`src/rtl/alu_1bit.sv`:
```
// ---------------------------------------------------------------------------
// alu_1bit
//
// Single-bit slice of a ripple-carry, MIPS-style N-bit ALU. Supports AND, OR,
// ADD, SUB, NAND, NOR and SLT through the external Ainvert/Binvert/c_in
// controls. The carry and sum outputs are combinational so that slices can be
// chained and the SLT feedback path stays unregistered. The function result
// and the signed-overflow flag are registered on clk.
//
// Ports:
//   clk      in   system clock, registers update on the rising edge
//   rst      in   asynchronous, active-high reset of the output registers
//   en       in   capture enable for the output registers
//   a, b     in   operand bits
//   less     in   SLT input (set of the MSB slice for bit 0, else 0)
//   Ainvert  in   invert a before the function unit
//   Binvert  in   invert b before the function unit
//   c_in     in   carry in from the previous slice (Binvert at bit 0)
//   op[1:0]  in   00 AND, 01 OR, 10 ADD, 11 LESS
//   result   out  registered function result
//   c_out    out  combinational carry out to the next slice
//   set      out  combinational adder sum bit (SLT source in the MSB slice)
//   overflow out  registered signed-overflow flag (MSB slice only)
//
// Build option:
//   ALU_1BIT_OVF_EN  when defined, the overflow XOR and its flop are built;
//                    otherwise overflow is tied to 0 (use in non-MSB slices).
// ---------------------------------------------------------------------------
module alu_1bit (
   input  logic       clk,
   input  logic       rst,
   input  logic       en,
   input  logic       a,
   input  logic       b,
   input  logic       less,
   input  logic       Ainvert,
   input  logic       Binvert,
   input  logic       c_in,
   input  logic [1:0] op,
   output logic       result,
   output logic       c_out,
   output logic       set,
   output logic       overflow
);

   logic aa;
   logic bb;
   logic sum;
   logic result_d;
   logic result_q;

   // Operand conditioning: the word-level control decides whether each
   // operand is used true or complemented (SUB/SLT invert b, NAND/NOR
   // invert both and rely on De Morgan).
   assign aa = a ^ Ainvert;
   assign bb = b ^ Binvert;

   // Full adder on the conditioned operands. Kept combinational so the
   // carry can ripple through the whole word within one cycle.
   assign sum   = aa ^ bb ^ c_in;
   assign c_out = (aa & bb) | (aa & c_in) | (bb & c_in);

   // The sum leaves the slice regardless of op; in the MSB slice it is the
   // sign of a-b and feeds the less input of bit 0 for SLT.
   assign set = sum;

   // Function select. Any op value that is not a clean binary code falls
   // into the default and yields 0 rather than propagating an unknown.
   always_comb begin
      result_d = 1'b0;
      case (op)
         2'b00:   result_d = aa & bb;
         2'b01:   result_d = aa | bb;
         2'b10:   result_d = sum;
         2'b11:   result_d = less;
         default: result_d = 1'b0;
      endcase
   end

   // Result register: cleared asynchronously by rst, otherwise captures the
   // selected function on enabled edges and holds when en is low.
   always_ff @(posedge clk or posedge rst) begin
      if (rst) begin
         result_q <= 1'b0;
      end else if (en) begin
         result_q <= result_d;
      end
   end

   assign result = result_q;

`ifdef ALU_1BIT_OVF_EN
   logic ovf_d;
   logic ovf_q;

   // Signed overflow is the disagreement between the carry into and out of
   // the sign bit. It is evaluated independently of op and is only
   // meaningful when this slice is the MSB.
   assign ovf_d = c_in ^ c_out;

   // Overflow register shares the reset and enable behaviour of result.
   always_ff @(posedge clk or posedge rst) begin
      if (rst) begin
         ovf_q <= 1'b0;
      end else if (en) begin
         ovf_q <= ovf_d;
      end
   end

   assign overflow = ovf_q;
`else
   // Non-MSB slices have no use for an overflow flag.
   assign overflow = 1'b0;
`endif

endmodule

```
`config.mk`:
```
export PLATFORM = asap7
export DESIGN_NAME = alu_1bit
export DESIGN_NICKNAME = d
export VERILOG_FILES = /design/src/rtl/alu_1bit.sv
export SDC_FILE = /design/constraint.sdc
export NUM_CORES = 1
export LEC_CHECK = 0
export ABC_AREA = 1
export BUFFER_PORTS_ARGS = -buffer_cell BUFx2_ASAP7_75t_R
export CELL_PAD_IN_SITES_DETAIL_PLACEMENT = 1
export CELL_PAD_IN_SITES_GLOBAL_PLACEMENT = 1
export CORE_AREA = 1 1 5.1 5.3
export CORNER = TC
export DETAILED_ROUTE_END_ITERATION = 16
export DIE_AREA = 0 0 6.1 6.3
export PLACE_DENSITY_LB_ADDON = 0.12
export SETUP_SLACK_MARGIN = 20.0
export SLEW_MARGIN = 20
export SYNTH_ARGS = -nofsm -noshare
export SYNTH_HDL_FRONTEND = slang
export SYNTH_SLANG_ARGS = --single-unit
```
`constraint.sdc`:
```
# times in ps, capacitances in fF
create_clock -name clk -period 610 [get_ports clk]
set_input_delay 122 -clock clk [delete_from_list [all_inputs] [get_ports clk]]
set_output_delay 122 -clock clk [all_outputs]
set_load 0.5 [all_outputs]
```
`asap7_excerpts/config.mk`:
```
# Excerpt of asap7/config.mk
# The design's config.mk overrides what is set with ?=.
export DONT_USE_CELLS          = *x1p*_ASAP7* *xp*_ASAP7*
export DONT_USE_CELLS          += SDF* ICG*
export IO_PLACER_H             ?= M4
export IO_PLACER_V             ?= M5
export MIN_ROUTING_LAYER       ?= M2
export MIN_CLK_ROUTING_LAYER   ?= M4
export MAX_ROUTING_LAYER       ?= M7
```
`asap7_excerpts/tech.lef`:
```
# Excerpt of asap7/lef/asap7_tech_1x_201209.lef
LAYER M2
  TYPE ROUTING ;
  DIRECTION HORIZONTAL ;
  WIDTH 0.018 ;
  PITCH 0.045 0.036 ;
END M2
LAYER M3
  TYPE ROUTING ;
  DIRECTION VERTICAL ;
  PITCH 0.036 ;
  WIDTH 0.018 ;
END M3
LAYER M4
  TYPE ROUTING ;
  DIRECTION HORIZONTAL ;
  PITCH 0.048 ;
  WIDTH 0.024 ;
END M4
LAYER M5
  TYPE ROUTING ;
  DIRECTION VERTICAL ;
  PITCH 0.048 ;
  WIDTH 0.024 ;
END M5
LAYER M6
  TYPE ROUTING ;
  DIRECTION HORIZONTAL ;
  PITCH 0.064 ;
  WIDTH 0.032 ;
END M6
LAYER M7
  TYPE ROUTING ;
  DIRECTION VERTICAL ;
  PITCH 0.064 ;
  WIDTH 0.032 ;
  TYPE ROUTING ;
  DIRECTION VERTICAL ;
END M7
# Excerpt of asap7/lef/asap7sc7p5t_28_R_1x_220121a.lef
SITE asap7sc7p5t
  CLASS CORE ;
  SIZE 0.054 BY 0.270 ;
END asap7sc7p5t
```
`asap7_excerpts/setRC.tcl`:
```
# Excerpt of asap7/setRC.tcl
# kohm/um and fF/um, for estimates until the routed wires are extracted.
set_layer_rc -layer M2 -resistance 4.62311E-02 -capacitance 1.84542E-01
set_layer_rc -layer M3 -resistance 3.63251E-02 -capacitance 1.53955E-01
set_layer_rc -layer M4 -resistance 2.03083E-02 -capacitance 1.89434E-01
set_layer_rc -layer M5 -resistance 1.93005E-02 -capacitance 1.71593E-01
set_layer_rc -layer M6 -resistance 1.18619E-02 -capacitance 1.76146E-01
set_layer_rc -layer M7 -resistance 1.25311E-02 -capacitance 1.47030E-01
set_wire_rc -signal -resistance 3.23151E-02 -capacitance 1.73323E-01
set_wire_rc -clock -resistance 5.13971E-02 -capacitance 1.44549E-01
```
`asap7_excerpts/cells.lib`:
```
/* Parts of the Liberty data used for synthesis and timing (excerpt, values as in the source).
   Cells: for some kinds of gate, the type with the most instances after synthesis. Some cells of
   the worst setup path after layout are included. Delay tables are given for some arcs of that
   path, cut to the rows and columns near its slews and loads. Of an arc's conditions, only those
   that set its delay on the path are kept. Further tables are examples, with their first few index
   points only. All files have the units and conditions of the first. Everything else is left out.
   */
/* asap7/lib/NLDM/asap7sc7p5t_AO_RVT_TT_nldm_211120.lib.gz */
library (asap7sc7p5t_AO_RVT_TT_nldm_211120) {
  delay_model : table_lookup;
  capacitive_load_unit (1,ff);
  leakage_power_unit : "1pW";
  time_unit : "1ps";
  voltage_unit : "1V";
  nom_temperature : 25;
  nom_voltage : 0.7;
  operating_conditions (PVT_0P7V_25C) {
    process : 1;
    temperature : 25;
    voltage : 0.7;
  }
  cell (AOI21x1_ASAP7_75t_R) {
    area : 0.11664;
    leakage_power () {
      value : 126.959;
    }
    pin (Y) {
      direction : output;
      function : "(!A1 * !B) + (!A2 * !B)";
      max_capacitance : 23.04;
    }
    pin (A1) {
      direction : input;
      capacitance : 1.11252;
    }
    pin (A2) {
      direction : input;
      capacitance : 0.963289;
    }
    pin (B) {
      direction : input;
      capacitance : 1.13437;
    }
  }
}
/* asap7/lib/NLDM/asap7sc7p5t_INVBUF_RVT_TT_nldm_220122.lib.gz */
library (asap7sc7p5t_INVBUF_RVT_TT_nldm_211120) {
  lu_table_template (delay_template_7x7_x1) {
    variable_1 : input_net_transition;
    variable_2 : total_output_net_capacitance;
  }
  power_lut_template (power_template_7x7_x1) {
    variable_1 : input_transition_time;
    variable_2 : total_output_net_capacitance;
  }
  cell (BUFx2_ASAP7_75t_R) {
    area : 0.0729;
    pin (Y) {
      direction : output;
      function : "A";
      max_capacitance : 92.16;
      timing () {
        related_pin : "A";
        timing_sense : positive_unate;
        timing_type : combinational;
        cell_fall (delay_template_7x7_x1) {
          index_1 ("5, 10");
          index_2 ("1.44, 2.88, 5.76");
          values ( \
            "18.469, 21.5177, 26.7805", \
            "20.1543, 23.2247, 28.4881" \
          );
        }
      }
    }
    pin (A) {
      direction : input;
      capacitance : 0.534279;
    }
  }
  cell (INVx1_ASAP7_75t_R) {
    area : 0.04374;
    leakage_power () {
      value : 51.1588;
    }
    pin (Y) {
      direction : output;
      function : "!A";
      max_capacitance : 46.08;
      internal_power () {
        related_pin : "A";
        rise_power (power_template_7x7_x1) {
          index_1 ("5, 10, 20");
          index_2 ("0.72, 1.44");
          values ( \
            "0.121576, 0.124757", \
            "0.116237, 0.119238", \
            "0.114365, 0.116262" \
          );
        }
      }
    }
    pin (A) {
      direction : input;
      capacitance : 0.619928;
    }
  }
  cell (INVx2_ASAP7_75t_R) {
    area : 0.05832;
    pin (Y) {
      direction : output;
      function : "!A";
      max_capacitance : 92.16;
      timing () {
        related_pin : "A";
        timing_sense : negative_unate;
        timing_type : combinational;
        cell_rise (delay_template_7x7_x1) {
          index_1 ("20, 40, 80, 160");
          index_2 ("1.44, 2.88");
          values ( \
            "11.0707, 14.8192", \
            "14.8689, 20.0835", \
            "20.0249, 27.2426", \
            "27.0267, 36.9854" \
          );
        }
      }
    }
    pin (A) {
      direction : input;
      capacitance : 1.19281;
    }
  }
}
/* asap7/lib/NLDM/asap7sc7p5t_OA_RVT_TT_nldm_211120.lib.gz */
library (asap7sc7p5t_OA_RVT_TT_nldm_211120) {
  cell (OAI21x1_ASAP7_75t_R) {
    area : 0.11664;
    leakage_power () {
      value : 140.085;
    }
    pin (Y) {
      direction : output;
      function : "(!A1 * !A2) + (!B)";
      max_capacitance : 46.08;
    }
    pin (A1) {
      direction : input;
      capacitance : 1.1124;
    }
    pin (A2) {
      direction : input;
      capacitance : 0.952497;
    }
    pin (B) {
      direction : input;
      capacitance : 1.25069;
    }
  }
}
/* asap7/lib/NLDM/asap7sc7p5t_SIMPLE_RVT_TT_nldm_211120.lib.gz */
library (asap7sc7p5t_SIMPLE_RVT_TT_nldm_211120) {
  lu_table_template (delay_template_7x7_x1) {
    variable_1 : input_net_transition;
    variable_2 : total_output_net_capacitance;
  }
  power_lut_template (power_template_7x7_x1) {
    variable_1 : input_transition_time;
    variable_2 : total_output_net_capacitance;
  }
  cell (FAx1_ASAP7_75t_R) {
    area : 0.20412;
    pin (CON) {
      direction : output;
      function : "(!A * !B) + (!A * !CI) + (!B * !CI)";
      max_capacitance : 46.08;
    }
    pin (SN) {
      direction : output;
      function : "(A * B * !CI) + (A * !B * CI) + (!A * B * CI) + (!A * !B * !CI)";
      max_capacitance : 46.08;
      timing () {
        related_pin : "B";
        timing_sense : non_unate;
        timing_type : combinational;
        cell_fall (delay_template_7x7_x1) {
          index_1 ("20, 40");
          index_2 ("0.72, 1.44, 2.88");
          values ( \
            "41.1513, 55.1038, 82.0591", \
            "47.3629, 61.1132, 88.0844" \
          );
        }
      }
    }
    pin (A) {
      direction : input;
      capacitance : 1.82696;
    }
    pin (B) {
      direction : input;
      capacitance : 1.99671;
    }
    pin (CI) {
      direction : input;
      capacitance : 1.49446;
    }
  }
  cell (XNOR2x1_ASAP7_75t_R) {
    area : 0.17496;
    leakage_power () {
      value : 232.348;
    }
    pin (Y) {
      direction : output;
      function : "(A * B) + (!A * !B)";
      max_capacitance : 46.08;
      timing () {
        related_pin : "B";
        timing_sense : positive_unate;
        timing_type : combinational;
        when : "A";
        cell_fall (delay_template_7x7_x1) {
          index_1 ("5, 10");
          index_2 ("2.88, 5.76");
          values ( \
            "24.2503, 32.6754", \
            "26.0556, 34.4887" \
          );
        }
      }
      internal_power () {
        related_pin : "B";
        when : "!A";
        rise_power (power_template_7x7_x1) {
          index_1 ("5, 10");
          index_2 ("0.72, 1.44");
          values ( \
            "0.302453, 0.304235", \
            "0.299944, 0.301464" \
          );
        }
      }
    }
    pin (A) {
      direction : input;
      capacitance : 1.51956;
    }
    pin (B) {
      direction : input;
      capacitance : 1.51635;
    }
  }
}
```
-- After elaboration in Yosys (flattened, before gate mapping)
Index checks and enable logic that the tools add are counted.
- bits in registers: 1
- output and inout bits: 4
- logic and storage cells: 16
- equality and inequality tests: 3
- mux-type cells: 1
- bitwise operators: 10
- reductions and logical operators: 1
- operator list (kind ; number):
    $eq 2x2->1 const B ; 2
    $pmux 1 s4 ; 1
    $xor 1x1->1 ; 4
    $and 1x1->1 ; 3
    $or 1x1->1 ; 3
    $eq 2x1->1 const B ; 1
    $logic_not 2->1 ; 1

-- Depth between registers and ports, before layout
- word-level depth: 4
- mapped depth: 7
- depth with buffers taken out: 7

-- Least setup slack after synthesis
OpenSTA, ideal clock, no wires.
- path kind: input to output
- start: in Ainvert
- end: out set
- data arrival time: 228.2 ps
- required time: 488.0 ps
- slack: 259.8 ps
- cell stages on the path: 4
- buffers on the path: 0
- cells stage by stage: XNOR2x1 INVx1 FAx1 INVx2
- word-level cells in the longest chain between the ends: 3
- ends and longest elaborated chain (what ; RTL line ; RTL):
    start: declaration ; 36 ; input logic Ainvert,
    $xor 1x1->1 ; 55 ; assign aa = a ^ Ainvert;
    $xor 1x1->1 (2 in a row) ; 60 ; assign sum = aa ^ bb ^ c_in;
    end: declaration ; 42 ; output logic set,
Every way passes these cells.

-- Worst setup path in the final report
Same ends and word-level chain as after synthesis.

-- Cells and area after synthesis, for the excerpt's cell types
- instances and area (cell type ; number ; total area (µm²)):
    INVx1 ; 6 ; 0.262
    XNOR2x1 ; 2 ; 0.350
    AOI21x1 ; 2 ; 0.233
    OAI21x1 ; 2 ; 0.233
    FAx1 ; 1 ; 0.204
    BUFx2 ; 1 ; 0.073
    INVx2 ; 1 ; 0.058
    other types (6) ; 7 ; 0.831
    all cells ; 22 ; 2.245

-- Slew, load and delay along the final worst setup path
Loads are pin plus wire capacitance. Wire resistance can move a delay away from a plain table lookup.
- path kind: input to output
- arrival at the input port: 122.0 ps
- arcs (cell type ; arc ; transitions ; wire delay to the input (ps) ; input transition (ps) ; load capacitance (fF) ; cell delay (ps)):
    BUFx2 ; A -> Y ; fall -> fall ; 0.0 ; 0.1 ; 1.55 ; 17.0
    XNOR2x1 ; B -> Y ; fall -> fall ; 0.1 ; 10.0 ; 3.09 ; 26.5
    INVx1 ; A -> Y ; fall -> rise ; 0.2 ; 25.7 ; 2.02 ; 19.3
    FAx1 ; B -> SN ; rise -> fall ; 0.1 ; 24.2 ; 1.41 ; 55.5
    INVx2 ; A -> Y ; fall -> rise ; 0.2 ; 46.6 ; 1.69 ; 16.7
    BUFx2 ; A -> Y ; rise -> rise ; 0.1 ; 19.0 ; 0.69 ; 20.2
- data arrival time: 278.0 ps
- required time: 488.0 ps
- slack: 210.0 ps

==> results.txt <==
outcome - finished clean
post-synth cell types - 13
placed wire-length estimate - 51.20 um
worst-skew pair later-pin latency - 0.03 ps
final instance area - 3.995 sq um
Startpoint Class - primary input
All-Layer GR Usage - 1.692%
worst hold path class - reg -> reg
Placer Congestion - 0.4573
DRT iter0 DRCs - 0
Buffers on Ports - 13
drt wl/cell - 0.7656 um
Post-Route Setup TNS - 0 ps
Worst setup EP type - output port
First-pass DRT Iterations - 1
Total Power - 0.008847 mW
Slew Limit Fails - 0
DRC viols - 0
crit path cell chain - BUFx2 -> XNOR2x1 -> INVx1 -> FAx1 -> INVx2 -> BUFx2
Max FO, Critical Path - 3
# IOs - 15
share of cells above drive strength 1 - 44.12%
DP Cell Count - 64
Clock Skew - 0 ps
Worst-path clk slew - 0.1 ps
M3 WL post-DR - 18 um
Static Leakage - 2.102 nW
cell area power density - 2215 nW/um^2
drt total wl - 49 um
Final Hold Fails - 0
Final WS setup - 210.0 ps
Synth area leader - DFFASRHQNx1
CTS resizes - 0
fmax - 2500 MHz
Max-Cap Viols - 0
WP data required - 488 ps
flops & latches, synth - 1
final worst path period share - 65.58%
Gate Count Post-Synth - 22
worst slack at placement - 210.5 ps
Period minus WS final - 400.0 ps
Setup CP Type - in -> out
RSZ-0062 raised after global routing - no
sequential-to-total area share from yosys stat - 16.88%
postcts setup bufs - 0
Cell Area, Synth - 2.245 sq um
Crit-path slowest cell - FAx1
GRT overflow - 0
Slew HR - 83.62%
via count - 198
Arr. time, crit path - 278 ps
most frequent cells in the layout - BUFx2 (13), INVx1 (6)
Final #Nets - 48
area of placed instances - 3.995 sq um
fin cells - 64
Routed Antenna Nets - 0
vias in the first global route - 243
full die area - 38.43 sq um
maximum VDD drop - 368.2 uV
M2 WL - 14 um
syn_area_per_cell - 0.1020 sq um
max reg flops - 1
most common cell after layout, fill and taps aside - BUFx2
post-synth top area share - 16.88%
Die H - 6.300 um
first-pass GRT wire length - 86 um
slowest cell delay on critical path - 56 ps
vias per inst - 3.094
Worst-Margin Slew - 52.42 ps
most frequent CP cell - BUFx2
FP Rows - 15
Synth area leaders - DFFASRHQNx1 (17%), XNOR2x1 (16%), INVx1 (12%), AOI21x1 (10%), OAI21x1 (10%)
Starting Density - 13.69%
final setup fails - 0
Synth Warn # - 1
core box area - 16.40 sq um
Syn Nets - 34
Syn-to-layout area delta - 77.95%
M4 routed WL - 6 um
die width - 6.100 um
n_diodes - 0
CTS Hold Bufs - 0
largest net degree at the start of global routing - 4
-- power breakdown --
part | switching, mW | leakage (nW) | internal [mW]
Combinational | 0.00339 | 1.92 | 0.00328
Sequential | 0.0000799 | 0.185 | 0.00209
Clock | 0 | 0 | 0
-- path summary, 6_finish.rpt --
path	from	end	slack (ps)	depth (start not counted)
worst max-delay path	Ainvert	set	210	6
worst max register to register	result$_DFFE_PP0P_	result$_DFFE_PP0P_	493	3
worst min register to register	result$_DFFE_PP0P_	result$_DFFE_PP0P_	68	3
max in group asynchronous	rst	result$_DFFE_PP0P_	477	2
min in group asynchronous	rst	result$_DFFE_PP0P_	122	2
worst min-delay path	result$_DFFE_PP0P_	result$_DFFE_PP0P_	68	3
-- logic make-up (layout without fill, tap and decap cells) --
kind of cell	count (synthesis)	after routing	synth area share (%)
compound gates	5	5	25.32
other cells	2	2	3.896
buf+inv	8	20	17.53
simple gates	3	3	11.69
flops	1	1	16.88
xor+xnor	2	2	15.58
fa+ha+maj	1	1	9.091
-- worst max-delay path, delay by kind of cell --
family / cells / cell delay [ps]
fa+ha+maj: 1 / 56
buf+inv: 4 / 73
xor+xnor: 1 / 27
-- stage by stage --
step           util (%)  hold WS, ps
2_1_floorplan         -        66.27
5_1_grt           24.36        71.98
3_3_place_gp      24.36        68.39
4_1_cts           24.36        69.36
6_report          24.36        68.29
3_5_place_dp      24.36        69.11
-- layer usage --
metal / vias to the layer above / GRT usage (%) / share of wire (%)
M3: 17 / 3.173 / 37
M6: 0 / 0 / 0
M7: - / 0 / 0
M2: 96 / 2.863 / 29
M1: 77 / - / -
M4: 8 / 0.6881 / 12
M5: 0 / 1.632 / 18
-- area by class of cell --
type	instances	area (sq um)
tie	2	0.08748
fill	100	12.41
tap	30	0.8748
sequential	1	0.3791
inverter	7	0.3208
timing repair buffer	13	0.9477
multi-input combinational	11	1.385
-- synth_stat cells (all sizes together) --
library cell / instances
AOI21: 2
XNOR2: 2
OA21: 1
OAI21: 2
INV: 7
TIELO: 1
DFFASRHQN: 1
BUF: 1
NOR2: 2
TIEHI: 1
FA: 1
NAND2: 1
Power figures use the tool's default switching activity.
